`src/rtl/operacional_multi.sv`:
```
// operacional_multi: door-lock controller with user code table, master code and escalating lockout.
// Optional intrusion alarm: define ALARME_INTRUSAO_EN.
module operacional_multi #(
   parameter int NUM_DIGITOS = 4,
   parameter int NUM_SENHAS = 4,
   parameter logic [4*NUM_DIGITOS-1:0] SENHA_MASTER = 'h1234,
   parameter int MAX_TENT = 5,
   parameter int DEBOUNCE = 10,
   parameter int FECHAR_AUT = 100,
   parameter int BIPAR = 200,
   parameter int DURACAO_ERRO = 50,
   parameter int BLOQ_BASE = 1000,
   parameter int BLOQ_MAX_SHIFT = 3,
   parameter int CNT_W = 16,
   localparam int SW = 4*NUM_DIGITOS,
   localparam int IDX_W = (NUM_SENHAS > 1) ? $clog2(NUM_SENHAS) : 1
) (
   input  logic             clk,
   input  logic             rst,
   input  logic             sensor_contato,
   input  logic             botao_interno,
   input  logic             botao_bloqueio,
   input  logic [SW-1:0]    senha_value,
   input  logic             senha_valid,
   input  logic             cfg_we,
   input  logic [IDX_W-1:0] cfg_idx,
   input  logic [SW-1:0]    cfg_data,
   output logic             teclado_en,
   output logic             tranca,
   output logic             bip,
   output logic [2:0]       tent,
   output logic [23:0]      bcd_pac
);

   localparam int NIV_W = (BLOQ_MAX_SHIFT > 0) ? $clog2(BLOQ_MAX_SHIFT + 1) : 1;
   localparam logic [23:0] BCD_VAZIO = 24'hBBBBBB;
   localparam logic [23:0] BCD_TRACO = 24'hAAAAAA;

   typedef enum logic [3:0] {
      S_RESET,
      S_TRANCADA,
      S_VALIDAR,
      S_ERRADA,
      S_BLOQ,
      S_ENCOSTADA,
      S_ABERTA,
      S_BIP_ABERTA,
      S_BIP_INCOMP,
      S_DEBOUNCE,
      S_NAO_PERT
`ifdef ALARME_INTRUSAO_EN
      , S_ALARME
`endif
   } estado_t;

   estado_t          r_estado;
   estado_t          r_alvo;
   estado_t          r_origem;
   logic             r_fonte;
   logic [CNT_W-1:0] r_cont;
   logic [2:0]       r_tent;
   logic [NIV_W-1:0] r_niv;
   logic [SW-1:0]    r_senha;
   logic [SW-1:0]    r_slots [NUM_SENHAS];
`ifdef ALARME_INTRUSAO_EN
   logic             r_de_alarme;
`endif

   estado_t          w_prox;
   estado_t          w_alvo;
   logic             w_fonte;
   logic             w_btn;
   logic             w_incomp;
   logic             w_master;
   logic             w_hit_slot;
   logic             w_acerto;
   logic             w_fim_bloq;
   logic [CNT_W-1:0] w_bloq_len;
   logic [23:0]      w_tracos;

   assign w_btn      = r_fonte ? botao_bloqueio : botao_interno;
   assign w_incomp   = (senha_value[3:0] == 4'hE);
   assign w_master   = (r_senha == SENHA_MASTER);
   assign w_acerto   = w_master | w_hit_slot;
   assign w_bloq_len = CNT_W'(BLOQ_BASE) << r_niv;
   assign w_fim_bloq = (r_estado == S_BLOQ) && (w_prox == S_TRANCADA);

   // A slot holding all-F digits is disabled and never matches
   always_comb begin
      w_hit_slot = 1'b0;
      for (int i = 0; i < NUM_SENHAS; i++) begin
         if ((r_slots[i] != '1) && (r_slots[i] == r_senha))
            w_hit_slot = 1'b1;
      end
   end

   always_comb begin
      w_tracos = BCD_VAZIO;
      for (int i = 0; i < 6; i++) begin
         if (i < int'(r_tent))
            w_tracos[4*i +: 4] = 4'hA;
      end
   end

   always_comb begin
      w_prox  = r_estado;
      w_alvo  = S_TRANCADA;
      w_fonte = 1'b0;
      case (r_estado)
         S_RESET:
            if (!sensor_contato)
               w_prox = S_TRANCADA;
         S_TRANCADA:
            if (senha_valid && w_incomp)
               w_prox = S_BIP_INCOMP;
            else if (botao_bloqueio) begin
               w_prox  = S_DEBOUNCE;
               w_alvo  = S_NAO_PERT;
               w_fonte = 1'b1;
            end else if (botao_interno) begin
               w_prox = S_DEBOUNCE;
               w_alvo = S_ENCOSTADA;
            end else if (senha_valid)
               w_prox = S_VALIDAR;
         S_VALIDAR: begin
            w_prox = w_acerto ? S_ENCOSTADA : S_ERRADA;
`ifdef ALARME_INTRUSAO_EN
            if (r_de_alarme)
               w_prox = w_master ? S_ENCOSTADA : S_ALARME;
`endif
         end
         S_ERRADA:
            if (r_cont == CNT_W'(DURACAO_ERRO - 1))
               w_prox = (r_tent < 3'(MAX_TENT)) ? S_TRANCADA : S_BLOQ;
         S_BLOQ:
            if (r_cont == w_bloq_len - CNT_W'(1))
               w_prox = S_TRANCADA;
         S_ENCOSTADA:
            if (botao_interno) begin
               w_prox = S_DEBOUNCE;
               w_alvo = S_TRANCADA;
            end else if (sensor_contato)
               w_prox = S_ABERTA;
            else if (r_cont == CNT_W'(FECHAR_AUT - 1))
               w_prox = S_TRANCADA;
         S_ABERTA:
            if (!sensor_contato)
               w_prox = S_ENCOSTADA;
            else if (r_cont == CNT_W'(BIPAR - 1))
               w_prox = S_BIP_ABERTA;
         S_BIP_ABERTA:
            if (!sensor_contato)
               w_prox = S_ENCOSTADA;
         S_BIP_INCOMP:
            if (r_cont == CNT_W'(DURACAO_ERRO - 1))
               w_prox = S_TRANCADA;
         S_DEBOUNCE:
            if (!w_btn)
               w_prox = r_origem;
            else if (r_cont == CNT_W'(DEBOUNCE - 1))
               w_prox = r_alvo;
         S_NAO_PERT:
            if (botao_interno) begin
               w_prox = S_DEBOUNCE;
               w_alvo = S_ENCOSTADA;
            end
`ifdef ALARME_INTRUSAO_EN
         S_ALARME:
            if (senha_valid)
               w_prox = S_VALIDAR;
`endif
         default:
            w_prox = S_RESET;
      endcase
`ifdef ALARME_INTRUSAO_EN
      if (sensor_contato && ((r_estado == S_TRANCADA) ||
          (r_estado == S_BLOQ) || (r_estado == S_NAO_PERT)))
         w_prox = S_ALARME;
`endif
   end

   always_ff @(posedge clk) begin
      if (!rst) begin
         r_estado <= S_RESET;
         r_cont   <= '0;
         r_alvo   <= S_TRANCADA;
         r_origem <= S_TRANCADA;
         r_fonte  <= 1'b0;
         r_senha  <= '0;
      end else begin
         r_estado <= w_prox;
         r_cont   <= (w_prox != r_estado) ? '0 : r_cont + CNT_W'(1);
         if ((w_prox == S_DEBOUNCE) && (r_estado != S_DEBOUNCE)) begin
            r_alvo   <= w_alvo;
            r_origem <= r_estado;
            r_fonte  <= w_fonte;
         end
         if (w_prox == S_VALIDAR)
            r_senha <= senha_value;
      end
   end

`ifdef ALARME_INTRUSAO_EN
   always_ff @(posedge clk) begin
      if (!rst)
         r_de_alarme <= 1'b0;
      else if (w_prox == S_VALIDAR)
         r_de_alarme <= (r_estado == S_ALARME);
   end
`endif

   always_ff @(posedge clk) begin
      if (!rst) begin
         r_tent <= '0;
         r_niv  <= '0;
      end else if (r_estado == S_VALIDAR) begin
         if (w_prox == S_ENCOSTADA) begin
            r_tent <= '0;
            r_niv  <= '0;
         end else if ((w_prox == S_ERRADA) && (r_tent < 3'(MAX_TENT)))
            r_tent <= r_tent + 3'd1;
      end else if (w_fim_bloq) begin
         r_tent <= '0;
         if (r_niv < NIV_W'(BLOQ_MAX_SHIFT))
            r_niv <= r_niv + NIV_W'(1);
      end
   end

   // Slot writes only while the door stands open
   always_ff @(posedge clk) begin
      if (!rst) begin
         for (int i = 0; i < NUM_SENHAS; i++)
            r_slots[i] <= '1;
      end else if (cfg_we && (r_estado == S_ABERTA) &&
                   (int'(cfg_idx) < NUM_SENHAS)) begin
         r_slots[cfg_idx] <= cfg_data;
      end
   end

   always_comb begin
      tranca     = 1'b0;
      bip        = 1'b0;
      teclado_en = 1'b0;
      bcd_pac    = BCD_VAZIO;
      case (r_estado)
         S_TRANCADA: begin
            tranca     = 1'b1;
            teclado_en = 1'b1;
         end
         S_VALIDAR:    tranca = 1'b1;
         S_ERRADA: begin
            tranca  = 1'b1;
            bcd_pac = w_tracos;
         end
         S_BLOQ: begin
            tranca  = 1'b1;
            bcd_pac = BCD_TRACO;
         end
         S_BIP_ABERTA: bip = 1'b1;
         S_BIP_INCOMP: begin
            tranca = 1'b1;
            bip    = 1'b1;
         end
         S_DEBOUNCE:   tranca = (r_origem != S_ENCOSTADA);
         S_NAO_PERT:   tranca = 1'b1;
`ifdef ALARME_INTRUSAO_EN
         S_ALARME: begin
            tranca     = 1'b1;
            bip        = 1'b1;
            teclado_en = 1'b1;
            bcd_pac    = BCD_TRACO;
         end
`endif
         default: ;
      endcase
   end

   assign tent = r_tent;

endmodule

```
`config.mk`:
```
export PLATFORM = asap7
export DESIGN_NAME = operacional_multi
export DESIGN_NICKNAME = d
export VERILOG_FILES = /design/src/rtl/operacional_multi.sv
export SDC_FILE = /design/constraint.sdc
export NUM_CORES = 1
export LEC_CHECK = 0
export BUFFER_PORTS_ARGS = -buffer_cell BUFx2_ASAP7_75t_R
export CAP_MARGIN = 20
export CELL_PAD_IN_SITES_DETAIL_PLACEMENT = 0
export CELL_PAD_IN_SITES_GLOBAL_PLACEMENT = 2
export CORE_ASPECT_RATIO = 2
export CORE_MARGIN = 0.5
export CORE_UTILIZATION = 40
export CORNER = BC
export CTS_BUF_LIST = BUFx8_ASAP7_75t_R
export DETAILED_ROUTE_END_ITERATION = 12
export PLACE_DENSITY_LB_ADDON = 0.3
export SLEW_MARGIN = 20
export SYNTH_ARGS = -nofsm -noshare
export SYNTH_HDL_FRONTEND = slang
export SYNTH_SLANG_ARGS = --single-unit
```
`constraint.sdc`:
```
# times in ps, capacitances in fF
create_clock -name clk -period 390 [get_ports clk]
set_clock_uncertainty 15 [all_clocks]
set_input_delay 78 -clock clk [delete_from_list [all_inputs] [get_ports clk]]
set_output_delay 78 -clock clk [all_outputs]
set_load 1 [all_outputs]
```
`asap7_excerpts/config.mk`:
```
# Some lines of asap7/config.mk
# A value set with ?= is a default, which the design's own settings replace.
export DONT_USE_CELLS          = *x1p*_ASAP7* *xp*_ASAP7*
export DONT_USE_CELLS          += SDF* ICG*
export IO_PLACER_H             ?= M4
export IO_PLACER_V             ?= M5
export MIN_ROUTING_LAYER       ?= M2
export MIN_CLK_ROUTING_LAYER   ?= M4
export MAX_ROUTING_LAYER       ?= M7
```
`asap7_excerpts/tech.lef`:
```
# Some lines of asap7/lef/asap7_tech_1x_201209.lef
LAYER M2
  TYPE ROUTING ;
  DIRECTION HORIZONTAL ;
  WIDTH 0.018 ;
  PITCH 0.045 0.036 ;
END M2
LAYER M3
  TYPE ROUTING ;
  DIRECTION VERTICAL ;
  PITCH 0.036 ;
  WIDTH 0.018 ;
END M3
LAYER M4
  TYPE ROUTING ;
  DIRECTION HORIZONTAL ;
  PITCH 0.048 ;
  WIDTH 0.024 ;
END M4
LAYER M5
  TYPE ROUTING ;
  DIRECTION VERTICAL ;
  PITCH 0.048 ;
  WIDTH 0.024 ;
END M5
LAYER M6
  TYPE ROUTING ;
  DIRECTION HORIZONTAL ;
  PITCH 0.064 ;
  WIDTH 0.032 ;
END M6
LAYER M7
  TYPE ROUTING ;
  DIRECTION VERTICAL ;
  PITCH 0.064 ;
  WIDTH 0.032 ;
  TYPE ROUTING ;
  DIRECTION VERTICAL ;
END M7
# Some lines of asap7/lef/asap7sc7p5t_28_R_1x_220121a.lef
SITE asap7sc7p5t
  CLASS CORE ;
  SIZE 0.054 BY 0.270 ;
END asap7sc7p5t
```
`asap7_excerpts/setRC.tcl`:
```
# Some lines of asap7/setRC.tcl
# Resistance in kohm and capacitance in fF, per um of wire. Final timing uses extracted values instead.
set_layer_rc -layer M2 -resistance 4.62311E-02 -capacitance 1.84542E-01
set_layer_rc -layer M3 -resistance 3.63251E-02 -capacitance 1.53955E-01
set_layer_rc -layer M4 -resistance 2.03083E-02 -capacitance 1.89434E-01
set_layer_rc -layer M5 -resistance 1.93005E-02 -capacitance 1.71593E-01
set_layer_rc -layer M6 -resistance 1.18619E-02 -capacitance 1.76146E-01
set_layer_rc -layer M7 -resistance 1.25311E-02 -capacitance 1.47030E-01
set_wire_rc -signal -resistance 3.23151E-02 -capacitance 1.73323E-01
set_wire_rc -clock -resistance 5.13971E-02 -capacitance 1.44549E-01
```
`asap7_excerpts/cells.lib`:
```
/* Parts of the Liberty data used for synthesis and timing (excerpt, values as in the source).
   Cells: for some kinds of gate, the type with the most instances after synthesis of run 1. It also
   covers part of the worst setup path after layout of run 1. Some of that path's arcs have their
   delay table, with only the index points near the path's slews and loads. Of an arc's conditions,
   only those that set its delay on the path are kept. Further tables are examples, with their first
   few index points only. Units and nominal conditions, the same in each file, are given once. Other
   cells, attributes and tables are omitted. */
/* asap7/lib/NLDM/asap7sc7p5t_INVBUF_RVT_FF_nldm_220122.lib.gz */
library (asap7sc7p5t_INVBUF_RVT_FF_nldm_211120) {
  delay_model : table_lookup;
  capacitive_load_unit (1,ff);
  leakage_power_unit : "1pW";
  time_unit : "1ps";
  voltage_unit : "1V";
  nom_temperature : 0;
  nom_voltage : 0.77;
  operating_conditions (PVT_0P77V_0C) {
    process : 1;
    temperature : 0;
    voltage : 0.77;
  }
  lu_table_template (delay_template_7x7_x1) {
    variable_1 : input_net_transition;
    variable_2 : total_output_net_capacitance;
  }
  cell (BUFx2_ASAP7_75t_R) {
    area : 0.0729;
    pin (Y) {
      direction : output;
      function : "A";
      timing () {
        related_pin : "A";
        timing_sense : positive_unate;
        timing_type : combinational;
        cell_fall (delay_template_7x7_x1) {
          index_1 ("5, 10");
          index_2 ("1.44, 2.88");
          values ( \
            "13.3951, 15.6055", \
            "15.033, 17.2451" \
          );
        }
      }
    }
    pin (A) {
      direction : input;
      capacitance : 0.577042;
    }
  }
  cell (INVx1_ASAP7_75t_R) {
    area : 0.04374;
    leakage_power () {
      value : 32.6162;
    }
    pin (Y) {
      direction : output;
      function : "!A";
    }
    pin (A) {
      direction : input;
      capacitance : 0.683716;
    }
  }
}
/* asap7/lib/NLDM/asap7sc7p5t_OA_RVT_FF_nldm_211120.lib.gz */
library (asap7sc7p5t_OA_RVT_FF_nldm_211120) {
  lu_table_template (delay_template_7x7_x1) {
    variable_1 : input_net_transition;
    variable_2 : total_output_net_capacitance;
  }
  power_lut_template (power_template_7x7_x1) {
    variable_1 : input_transition_time;
    variable_2 : total_output_net_capacitance;
  }
  cell (OA211x2_ASAP7_75t_R) {
    area : 0.11664;
    pin (Y) {
      direction : output;
      function : "(A1 * B * C) + (A2 * B * C)";
      timing () {
        related_pin : "B";
        timing_sense : positive_unate;
        timing_type : combinational;
        when : "(A1 * A2 * C)";
        cell_fall (delay_template_7x7_x1) {
          index_1 ("10, 20");
          index_2 ("1.44, 2.88");
          values ( \
            "27.1545, 30.0301", \
            "30.2822, 33.1619" \
          );
        }
      }
    }
    pin (A1) {
      direction : input;
      capacitance : 0.541166;
    }
    pin (A2) {
      direction : input;
      capacitance : 0.570419;
    }
    pin (B) {
      direction : input;
      capacitance : 0.437017;
    }
    pin (C) {
      direction : input;
      capacitance : 0.447261;
    }
  }
  cell (OA21x2_ASAP7_75t_R) {
    area : 0.10206;
    leakage_power () {
      value : 118.393;
    }
    pin (Y) {
      direction : output;
      function : "(A1 * B) + (A2 * B)";
      internal_power () {
        related_pin : "B";
        when : "(!A1 * A2)";
        rise_power (power_template_7x7_x1) {
          index_1 ("5, 10, 20");
          index_2 ("1.44, 2.88");
          values ( \
            "0.2211, 0.231332", \
            "0.215092, 0.224645", \
            "0.210249, 0.217085" \
          );
        }
      }
    }
    pin (A1) {
      direction : input;
      capacitance : 0.618357;
    }
    pin (A2) {
      direction : input;
      capacitance : 0.64849;
    }
    pin (B) {
      direction : input;
      capacitance : 0.636321;
    }
  }
}
/* asap7/lib/NLDM/asap7sc7p5t_SIMPLE_RVT_FF_nldm_211120.lib.gz */
library (asap7sc7p5t_SIMPLE_RVT_FF_nldm_250407) {
  lu_table_template (delay_template_7x7) {
    variable_1 : input_net_transition;
    variable_2 : total_output_net_capacitance;
  }
  cell (AND2x2_ASAP7_75t_R) {
    area : 0.08748;
    pin (Y) {
      direction : output;
      function : "(A * B)";
      timing () {
        related_pin : "A";
        timing_sense : positive_unate;
        timing_type : combinational;
        cell_fall (delay_template_7x7) {
          index_1 ("40, 80, 160");
          index_2 ("1.44, 2.88");
          values ( \
            "25.0816, 27.4386", \
            "32.54, 35.0937", \
            "43.3031, 46.1448" \
          );
        }
      }
    }
    pin (A) {
      direction : input;
      capacitance : 0.565527;
    }
    pin (B) {
      direction : input;
      capacitance : 0.577011;
    }
  }
  cell (AND3x1_ASAP7_75t_R) {
    area : 0.08748;
    cell_leakage_power : 64.4823;
    leakage_power () {
      value : 64.4823;
    }
    pin (Y) {
      direction : output;
      function : "(A * B * C)";
    }
    pin (A) {
      direction : input;
      capacitance : 0.653322;
    }
    pin (B) {
      direction : input;
      capacitance : 0.612447;
    }
    pin (C) {
      direction : input;
      capacitance : 0.645417;
    }
  }
}
/* asap7/lib/NLDM/asap7sc7p5t_SEQ_RVT_FF_nldm_220123.lib */
library (asap7sc7p5t_SEQ_RVT_FF_nldm_220123) {
  lu_table_template (delay_template_7x7) {
    variable_1 : input_net_transition;
    variable_2 : total_output_net_capacitance;
  }
  power_lut_template (passive_power_template_7x1) {
    variable_1 : input_transition_time;
  }
  cell (DFFHQNx1_ASAP7_75t_R) {
    area : 0.2916;
    leakage_power () {
      value : 150.698;
    }
    pin (QN) {
      direction : output;
      function : "IQN";
      timing () {
        related_pin : "CLK";
        timing_sense : non_unate;
        timing_type : rising_edge;
        cell_rise (delay_template_7x7) {
          index_1 ("10, 20");
          index_2 ("2.88, 5.76, 11.52, 23.04");
          values ( \
            "44.0722, 53.2093, 69.1807, 99.5755", \
            "46.6707, 55.7888, 71.7458, 102.15" \
          );
        }
      }
    }
    pin (CLK) {
      direction : input;
      capacitance : 0.52201;
      internal_power () {
        when : "(!D * !QN)";
        fall_power (passive_power_template_7x1) {
          index_1 ("5, 10, 20");
          values ( \
            "0.729938, 0.724046, 0.718802" \
          );
        }
      }
    }
    pin (D) {
      direction : input;
      capacitance : 0.62135;
    }
    ff (IQN,IQNN) {
      clocked_on : "CLK";
      next_state : "!D";
    }
  }
}
```
[Yosys cells after proc, flatten, opt, wreduce, memory -nomap -nowiden]
Memory sizes are Yosys's and may differ from the RTL's.
Cells that the tools add are included.
Storage, ports and cells
  output and inout port bits: 30
  register bits after elaboration: 50
  memories: 1
  RAM bits: 64
  bits in read-only memories: 0
  latch bits: 0
  input port bits: 41
Cells by class
  $mul: 0
  magnitude comparators: 8
  equal/unequal tests: 35
  bitwise gates (word level): 2
  reduce and logical (&&, ||, !) cells: 18
  shift operators: 1
  multiplexer cells: 57
  div/mod/pow operators: 0
  add/sub/neg operators: 4
Memory list
  r_slots: depth 4, width 16, read ports 4, clocked after Yosys merged registers in 0, wr ports 4, line 64  | logic [SW-1:0] r_slots [NUM_SENHAS];
Operator list (count)
  16-bit equality test: 5
  4-bit two-way mux: 19
  16-bit != test, second input constant: 4
  24-bit one-hot mux with 2 select lines: 1
  4-bit one-hot mux with 11 select lines: 1
  1-bit two-way mux: 21
  3-bit two-way mux: 7
  4-bit by 3-bit equality test with 1-bit output, second input constant: 5
  4-bit equality test, second input constant: 5
  16-bit by 1-bit adder with 16-bit output, second input constant: 1
  16-bit by 13-bit equality test with 1-bit output, second input constant: 1
  16-bit by 4-bit equality test with 1-bit output, second input constant: 1
  16-bit by 6-bit equality test with 1-bit output, second input constant: 1
  16-bit by 7-bit equality test with 1-bit output, second input constant: 1
  16-bit by 8-bit equality test with 1-bit output, second input constant: 1
  4-bit by 2-bit equality test with 1-bit output, second input constant: 4
  16-bit two-way mux: 1
  16-bit OR reduction: 1
  10-bit by 2-bit left shift with 16-bit output, first input constant: 1
  16-bit by 1-bit subtractor with 16-bit output, second input constant: 1
  2-bit two-way mux: 5
  1-bit logical AND: 9
  4-bit by 1-bit equality test with 1-bit output, second input constant: 2
  4-bit one-hot mux with 2 select lines: 1
  21 further kinds: 26

[Longest topological paths before layout]
Gate-level depths: netlist of run 1.
An unclocked memory read counts as a cell.
  word-level depth: 15
  gate-level depth with buffers: 10
  mapped depth without buffers: 9

[Worst setup path before layout of run 1]
No wires, ideal clock.
  path kind: flip-flop to flip-flop
  start point: register r_cont[3]
  end point: register r_cont[10]
  arrival time: 281.8 ps
  cell stages (with the launch flop): 10
  setup slack: 77.8 ps
  cell sequence: DFFHQNx1 -> INVx1 -> AND4x1 -> AND5x2 -> AOI211x1 -> OR3x1 -> XNOR2x2 -> AND4x1 -> BUFx2 -> AND4x1
On the way
  word-level cells in the longest chain between the ends: 7
RTL lines
  start: declaration: line 60  | logic [CNT_W-1:0] r_cont;
  start signal: assignment: line 192  | r_cont <= (w_prox != r_estado) ? '0 : r_cont + CNT_W'(1);
  16-bit by 7-bit equality test with 1-bit output: line 144  | else if (r_cont == CNT_W'(FECHAR_AUT - 1))
  4-bit two-way mux: line 144
  4-bit two-way mux: line 142  | end else if (sensor_contato)
  4-bit two-way mux: line 139  | if (botao_interno) begin
  4-bit one-hot mux with 11 select lines: line 109  | case (r_estado)
  4-bit != test: line 192
  2-bit OR reduction (no source line)
Several ways; a longest one is shown, not always the timed one.
A chain may end at the register's enable or synchronous reset.

[Worst setup path after layout of run 1]
  start point: register r_estado[1]
  end point: output bcd_pac[8]
On the way
  word-level cells in the longest chain between the ends: 2
RTL lines
  start: declaration: line 56  | estado_t r_estado;
  start signal: assignment: line 191  | r_estado <= w_prox;
  4-bit by 3-bit equality test with 1-bit output or 4-bit by 2-bit equality test with 1-bit output (tied branches): line 245  | case (r_estado)
  24-bit one-hot mux with 2 select lines *: line 245
  end: declaration: line 32  | output logic [23:0] bcd_pac
Mark *: on every way between the ends. The rest lies on a longest branch, timed or not.

[Cells and area after synthesis of run 1, for the excerpt's cell types]
Instances and area
  INVx1: count 114, area of all instances 4.986 µm²
  DFFHQNx1: count 112, area of all instances 32.659 µm²
  OA21x2: count 76, area of all instances 7.757 µm²
  AND3x1: count 61, area of all instances 5.336 µm²
  BUFx2: count 57, area of all instances 4.155 µm²
  AND2x2: count 26, area of all instances 2.274 µm²
  OA211x2: count 20, area of all instances 2.333 µm²
  types not in the excerpt (37): count 342, area of all instances 41.538 µm²
  total: count 808, area of all instances 101.039 µm²

[Worst setup path after layout of run 1, arc by arc]
With extracted wires. A load is pins plus wire; the timer also models wire resistance, so a delay can differ from the table's value at that load.
Launch
  path kind: flip-flop to output port
  clock arrival at the launching flip-flop: 43.4 ps
Arcs
  DFFHQNx1: timing arc CLK->QN, edge in and out rise->rise, input wire delay 0.0 ps, input transition 15.5 ps, fanout 12, output load 11.03 fF, cell delay 68.3 ps, output arrival 111.8 ps
  INVx1: timing arc A->Y, edge in and out rise->fall, input wire delay 1.9 ps, input transition 75.4 ps, fanout 8, output load 5.95 fF, cell delay 34.9 ps, output arrival 148.5 ps
  AND2x2: timing arc A->Y, edge in and out fall->fall, input wire delay 0.9 ps, input transition 46.4 ps, fanout 3, output load 2.64 fF, cell delay 28.2 ps, output arrival 177.7 ps
  AND2x2: timing arc B->Y, edge in and out fall->fall, input wire delay 0.1 ps, input transition 12.1 ps, fanout 6, output load 4.94 fF, cell delay 20.9 ps, output arrival 198.7 ps
  OA211x2: timing arc B->Y, edge in and out fall->fall, input wire delay 0.4 ps, input transition 16.6 ps, fanout 1, output load 0.70 fF, cell delay 27.7 ps, output arrival 226.9 ps
  AO21x1: timing arc B->Y, edge in and out fall->fall, input wire delay 0.1 ps, input transition 9.4 ps, fanout 1, output load 0.70 fF, cell delay 15.9 ps, output arrival 242.8 ps
  BUFx2: timing arc A->Y, edge in and out fall->fall, input wire delay 0.1 ps, input transition 7.8 ps, fanout 1, output load 1.19 fF, cell delay 13.9 ps, output arrival 256.8 ps
At the end point
  arrival time: 256.9 ps
  data required time: 297.0 ps
  setup slack: 40.1 ps

==> impl_results.md, run 1 <==
- Pin count of the biggest net entering global routing: 86
- Avg Synthesized Cell Area: 0.125 um2
- Total track usage: 9.97%
- DRT Pass-1 Iters: 4
- # IOs: 71
- Tcrit/Tclk final: roughly nine tenths
- Resized Gates After CTS: 0
- Share of the synthesized area in the top cell type: 32.3%
- CTS tree: built
- CTS Hold Bufs: 0
- Number of routed nets with antenna violations: 0
- Share of cells above drive strength 1: 36.6%
- Port buffer count: 52
- Die height: roughly 23 um
- Area Overhead vs Synth: 8.47%
- Mapped Cells: 808
- Crit path DAT: 257 ps
- Synth cell types: 44
- CP Data Required Time: 297 ps
- Worst-Skew Late Latency: approximately 47 ps
- Setup-failing EPs final: 0
- CTS Root Cell: BUFx8
- Synth area leader: DFFHQNx1
- Initial Util: 40.3%
- Die ar.: 287 um2
- RSZ-0062 raised after global routing: false
- Crit Path Max Fanout: 12
- Clock-pin slew on the worst setup and hold paths: about 16 ps
- Final Max Tran Viols: 0
- Cts bufs inserted: 9
- Worst Tran Pin Value: 193 ps
- Gr ovfl total: 0
- Setup Crit Path Kind: reg -> out
- Final hold vios: 0
- Gpl congestion: 0.581
- FILL cells: 1305
- Hold Path Class: reg -> reg
- Post-Route WL: 2.34 mm
- Ranking of synthesized cells by area: DFFHQNx1 32%, XOR2x2 8.3%, OA21x2 7.7%, AND3x1 5.3%, INVx1 4.9%
- Final core utilization: 43.8%
- Cell Pwr Density: 8600 nW/um2
- DR vias/cell: 7.13
- Row cnt: 83
- Vias in the first global route: around 6500
- CTS sink cnt: 112
- Slew headroom: 39.7%
- CP Launch Type: register
- Global-route wire length before repair: 3.55 mm
- Ys flop type: DFFHQNx1
- M4 WL post-DR: 137 um
- Core area: 250 um2
- Die X: 12.2 um
- Ys async rst share: 0%
- Critical Path Sink Type: output port
- Synth Warn #: 1
- Maxcap violations: 0
- Setup_tns: 0 ps
- Setup Buffers After CTS: 0
- FF+latch count, synth: 112
- Count leader, synth: INVx1
- Clock tree buffer depth: 2
- Netlist Area Pre-Place: around 100 um2
- Fmax: 2.86 GHz
- Worst ir drop on vdd: roughly 4.5 mV
- Initial drt markers: 147
- Synth top cells by count: 114 x INVx1, 112 x DFFHQNx1, 76 x OA21x2
- Leakage: 76.6 nW
- Antenna Cells: 0
- M3 Wirelength: 1.13 mm
- HPWL Detailed: about 1.7 mm
- Sequential fraction of the synthesis area: ~32%
- DRC viols: 0
- Tot Pwr: 0.000943 W
- Routed vias: 7179
- H-tree Lvls: 3
- Final nets: 877
- Run status: finished, final reports clean
- Tmin final: 350 ps
- DR WL/cell: 2.33 um
- WL M2: 1.02 mm
area by class of cell:
type	count	area, um2	share of cell area, %
clock inverter	5	0.962	0.878
tie	18	0.787	0.718
inverter	117	5.18	4.72
sequential	112	32.7	29.8
timing repair buffer	65	4.99	4.55
tap	166	4.84	4.42
clock buffer	11	1.92	1.76
multi-input combinational	513	58.3	53.2
sequential cells by signal (all words and copies together) (netlist names):
name,count
r_alvo,3
r_cont,16
r_estado,4
r_niv,2
r_origem,4
r_senha,16
r_slots,64
tent,3
layout by cell type, fill, tap and decap left out, drive strengths merged, types with 11 or more instances in the layout:
cell and count:
BUF 76, XNOR2 26, OR5 16, DFFHQN 112, AO21 23, OR4 42, AND3 62, XOR2 52
AND5 11, OA21 76, NAND2 15, OR3 35, INV 120, NOR2 16, AND4 34, AND2 27
TIEHI 12, OA211 20
layer usage:
layer / share of wire, % / vias to the layer above / GRT usage [%]
M4: 5.8 / 53 / 2.45
M5: 2.4 / 0 / 2.51
M6: 0 / 0 / 0
M1: - / 2846 / -
M2: 44 / 3944 / 24.6
M7: 0 / - / 0
M3: 48 / 336 / 19.2
per-stage QoR:
step	instances	cell area, um2	setup slack (ps)	hold slack, ps
3_5_place_dp	991	107	46.2	21.4
3_3_place_gp	991	107	48.5	21.3
2_1_floorplan	824	102	77.8	20.3
5_1_grt	1007	110	31.1	23.7
4_1_cts	1007	110	40.6	21.6
6_report	1007	110	40.1	21.5
cells by family after synthesis:
group | count (synthesis) | synth area share (%)
AOI/OAI and AO/OA | 163 | 18.7
xor gates and xnor gates | 78 | 12.4
DFF | 112 | 32.3
other | 2 | 0.0866
buffers and inverters | 181 | 9.93
and+or+nand+nor | 272 | 26.6
worst max-delay path, stage by stage, from the launching register on:
cell	delay, ps
DFFHQNx1	68
INVx1	35
AND2x2	28
AND2x2	21
OA211x2	28
AO21x1	16
BUFx2	14
report_power, final:
part / switching (W) / leakage, nW / internal (W) / total (W)
clock network: 0.000169 / 2.16 / 0.000140 / 0.000309
registers: 0.0000176 / 15.7 / 0.000448 / 0.000466
logic: 0.0000899 / 58.7 / 0.0000782 / 0.000168
total: 0.000277 / 76.6 / 0.000666 / 0.000943
path summary, 6_finish.rpt:
kind	start	to	slack, ps	cells past startpoint
setup reg to reg	r_cont[3]	r_cont[1]	49	8
hold / removal	r_origem[3]	r_origem[3]	21	1
setup / recovery	r_estado[1]	bcd_pac[8]	40	6
hold reg to reg	r_origem[3]	r_origem[3]	21	1
(Power assumes the default switching activity.)
==> run 2, diff against run 1 <==
CORE_UTILIZATION = 39   (was 40)
CTS_BUF_LIST = not set   (was BUFx8_ASAP7_75t_R)
==> run 2 against run 1 <==
Compared with the run above: clock power grew 26%; combinational power hardly changed; cell area grew 0.94%; wire length down 5.4%; cell count about the same; maximum frequency increased by 0.25%; count of clock-buffer cells in the layout is 1 higher; sequential cell count did not move; sequential share of layout area shrank 0.28 points; largest cell class unchanged; critical endpoint unchanged.
==> impl_results.md, run 2 (synthesis results as in run 1) <==
- Final hold vios: 0
- Final Max Tran Viols: 0
- DRC viols: 0
- Run status: finished, final reports clean
- DR vias/cell: 7.06
- Setup_tns: 0 ps
- M3 Wirelength: 1.10 mm
- WL M2: 969 um
- CP Launch Type: register
- Initial drt markers: between 100 and 150
- RSZ-0062 raised after global routing: false
- Gpl congestion: 0.572
- Worst Tran Pin Value: approximately 130 ps
- Final nets: between 800 and 900
- Most frequent cells in the layout: 114 x INVx1, 112 x DFFHQNx1, 76 x OA21x2
- Worst ir drop on vdd: 2.64 mV
- Setup-failing EPs final: 0
- Die height: roughly 24 um
- Maxcap violations: 0
- CTS Hold Bufs: 0
- CP Data Required Time: 297 ps
- Area Overhead vs Synth: 9.50%
- Critical Path Sink Type: output port
- Post-Route WL: approximately 2.2 mm
- CTS Root Cell: BUFx8
- Initial Util: 39.3%
- Leakage: 77.3 nW
- Core area: 257 um2
- Fmax: 2.86 GHz
- Hold_ws: 21.6 ps
- Tot Pwr: a little over 0.001 W
- Pre-CTS setup slack: 45.3 ps
- Tcrit/Tclk final: 89.5%
- Cts bufs inserted: 9
- Routed vias: 7117
- Largest registers: r_slots (64), r_cont (16), r_senha (16)
- Gr ovfl total: 0
- Most common cell after layout, fill and taps aside: INVx1
- Port buffer count: 52
- CP peak stage delay: 69 ps
- Die ar.: 294 um2
- FILL cells: 1317
- Multi-input gate area: 58.3 um2
- # IOs: 71
- Top Layer Used: M5
- HPWL Detailed: about 1.7 mm
- Row cnt: 84
- Cell family with most CP delay: flip-flops
- Tmin final: approximately 350 ps
- Setup Crit Path Kind: reg -> out
- DR WL/cell: 2.20 um
- Register with the most flip-flops: r_slots
- Share of cells above drive strength 1: 36.5%
- Crit path DAT: roughly 260 ps
- Cell mode on critical path: AND2x2
- CTS tree: built
- Worst-path cell chain: INVx1 -> AND2x2 -> AND2x2 -> OA211x2 -> AO21x1 -> BUFx2
- Die X: 12.4 um
- Max reg flops: 64
- Clock tree buffer depth: 2
- DRT Pass-1 Iters: 4
- Final worst setup slack: between 40 and 50 ps
- Antenna Cells: 0
- CTS sink cnt: about 110
- Setup Buffers After CTS: 0
- Total track usage: 9.39%
- Worst Path Buf+Inv: 2
- Slowest cell on crit path: DFFHQNx1
- Resized Gates After CTS: 0
- Global-route wire length before repair: about 3.4 mm
- Hold Path Class: reg -> reg
- Vias in the first global route: 6602
- Worst-Skew Late Latency: 46 ps
- Slew headroom: between 50% and 60%
- Crit Path Max Fanout: 12
- Pin count of the biggest net entering global routing: 69
- Number of routed nets with antenna violations: 0
- Clock-pin slew on the worst setup and hold paths: between 15 and 20 ps
- H-tree Lvls: 3
- M4 WL post-DR: 113 um
- Cell Pwr Density: 9220 nW/um2
- Register area: 32.7 um2
[run 2: cell count changes in the layout (fill, tap and decap cells not counted), moves of 2 or more]
cell	delta
BUFx24	+3
INVx4	-3
CKINVDCx5p33	+2
BUFx8	-2
[run 2: worst paths after layout]
kind	start	endpoint	slack, ps	cells past startpoint
worst max register to register	r_estado[1]	r_senha[10]	54	8
worst max-delay path	r_estado[1]	bcd_pac[8]	41	6
worst min-delay path	r_origem[3]	r_origem[3]	22	1
worst min register to register	r_origem[3]	r_origem[3]	22	1
[run 2: worst register-to-register path, delay by kind of cell, from the launching register on]
kind                   cells  stage delay [ps]
buffers and inverters      1               36
AND/OR/NAND/NOR            4              124
flip-flops                 1               69
AO/OA/AOI/OAI              3               86
[run 2: area by class of cell]
type / count / share of cell area (%)
Tap cell: 168 / 4.43
Timing Repair Buffer: 64 / 4.38
Multi-Input combinational cell: 513 / 52.7
Clock buffer: 12 / 2.61
Sequential cell: 112 / 29.5
Clock inverter: 4 / 1.01
Inverter: 117 / 4.68
Tie cell: 18 / 0.712
[run 2: per-stage QoR]
| stage | cells | cell area (um2) | util, % |
|---|---|---|---|
| after CTS | 1008 | 111 | 43.0 |
| after global routing | 1008 | 111 | 43.0 |
| after global placement | 992 | 107 | 41.5 |
| after detailed placement | 992 | 107 | 41.5 |
| after floorplan | 824 | 102 | - |
| final | 1008 | 111 | 43.0 |
[run 2: power breakdown]
part / internal, W / switching, W
Clock: 0.000217 / 0.000172
Sequential: 0.000448 / 0.0000175
Combinational: 0.0000775 / 0.0000881
Total: 0.000743 / 0.000278
[run 2: routing by layer]
layer | track usage [%] | vias up
M4 | 2.02 | 44
M6 | 0 | 0
M3 | 19.1 | 284
M7 | 0 | -
M1 | - | 2844
M2 | 22.3 | 3945
M5 | 2.19 | 0
==> run 3, diff against run 2 <==
CELL_PAD_IN_SITES_DETAIL_PLACEMENT = not set   (was 0)
CELL_PAD_IN_SITES_GLOBAL_PLACEMENT = not set   (was 2)
CORE_UTILIZATION = 60   (was 39)
==> run 3 against run 2 <==
Compared with the run above: die area shrank 33%; combinational power barely moved; clock power decreased by 39%; sequential power about the same; largest cell class unchanged.
==> impl_results.md, run 3 (synthesis results as in run 1) <==
- Run status: finished, final reports clean
- Setup_tns: 0 ps
- CTS Root Cell: BUFx4
- Number of routed nets with antenna violations: 0
- Crit Path Max Fanout: 12
- Max reg flops: 64
- CP peak stage delay: 70 ps
- Vias in the first global route: just over 7000
- Register with the most flip-flops: r_slots
- Area Overhead vs Synth: 5.97%
- FILL cells: 907
- Worst Tran Pin Value: 99.7 ps
- RSZ-0062 raised after global routing: false
- Total track usage: between 10% and 20%
- Setup-failing EPs final: 0
- Worst-Skew Late Latency: 52 ps
- HPWL Detailed: 1.84 mm
- Leakage: 75.0 nW
- Gpl congestion: a little over 0.6
- Die ar.: roughly 200 um2
- Maxcap violations: 0
- Slew headroom: just under 70%
- DRC viols: 0
- Initial drt markers: 214
- CTS sink cnt: 112
- Antenna Cells: 0
- Cell family with most CP delay: flip-flops
- Slowest cell on crit path: DFFHQNx1
- Hold_ws: 22.6 ps
- Multi-input gate area: 58.3 um2
- Post-Route WL: 2.31 mm
- Crit path DAT: 266 ps
- Core area: around 170 um2
- Die height: 19.4 um
- Clock tree buffer depth: 2
- Pin count of the biggest net entering global routing: 46
- Initial Util: 61.2%
- Worst Path Buf+Inv: 2
- Global-route wire length before repair: between 3 and 4 mm
- Setup Buffers After CTS: 0
- Hold Path Class: reg -> reg
- Cts bufs inserted: 9
- Tcrit/Tclk final: 92.1%
- Resized Gates After CTS: 0
- Cell mode on critical path: AND2x2
- Largest registers: r_slots (64), r_cont (16), r_senha (16)
- Final hold vios: 0
- Fmax: between 2 and 3 GHz
- Clock-pin slew on the worst setup and hold paths: 23 ps
- # IOs: 71
- DR vias/cell: about 7.5
- Die X: 10.2 um
- Row cnt: 67
- Routed vias: 7291
- Worst-path cell chain: INVx1 -> AND2x2 -> AND2x2 -> OA211x2 -> AO21x1 -> BUFx2
- Setup Crit Path Kind: reg -> out
- DRT Pass-1 Iters: 4
- Critical Path Sink Type: output port
- CP Data Required Time: 297 ps
- CTS Hold Bufs: 0
- CTS tree: built
- CP Launch Type: register
- DR WL/cell: between 2 and 2.5 um
- Cell Pwr Density: 8130 nW/um2
- Tmin final: 359 ps
- Port buffer count: 52
- Final Max Tran Viols: 0
- Share of cells above drive strength 1: 36.3%
- Final nets: 873
- H-tree Lvls: 3
- Register area: 32.7 um2
- Worst ir drop on vdd: 3.58 mV
- Most common cell after layout, fill and taps aside: INVx1
- Gr ovfl total: 0
- Most frequent cells in the layout: 114 x INVx1, 112 x DFFHQNx1, 76 x OA21x2
==> run 3: final timing paths <==
path	slack [ps]	depth (start not counted)	start	to
min	23	1	r_origem[1]	r_origem[1]
max reg2reg	49	8	r_cont[3]	r_senha[11]
min reg2reg	23	1	r_origem[1]	r_origem[1]
max	31	6	r_estado[1]	bcd_pac[8]
==> run 3: metrics by stage <==
stage	total power (W)	std cells	util, %	instance area, um2	setup WS, ps
after floorplan	0.000624	824	-	102	77.8
after global placement	0.000645	955	63.8	105	52.5
after detailed placement	0.000648	955	63.8	105	48.4
after CTS	0.000868	971	64.9	107	34.0
after global routing	0.000886	971	64.9	107	25.6
final	0.000871	971	64.9	107	30.9
==> run 3: where the power goes <==
| part | switching [W] | internal (W) |
|---|---|---|
| Clock | 0.000142 | 0.0000971 |
| Sequential | 0.0000172 | 0.000446 |
| Combinational | 0.0000904 | 0.0000777 |
==> run 3: layout make-up <==
cell class | instances | share of cell area, %
Multi-Input combinational cell | 513 | 54.4
Tie cell | 18 | 0.735
Clock inverter | 1 | 0.0953
Timing Repair Buffer | 61 | 4.28
Tap cell | 134 | 3.65
Sequential cell | 112 | 30.5
Clock buffer | 15 | 1.50
Inverter | 117 | 4.83
==> run 3: per-layer routing <==
metal / wire length [um] / GRT usage (%) / vias to the layer above
M6: 0 / 0 / 0
M2: 660 / 23.9 / 3932
M3: 1380 / 36.0 / 403
M5: 157 / 7.48 / 0
M4: 112 / 1.80 / 118
M1: - / - / 2838
M7: 0 / 0 / -
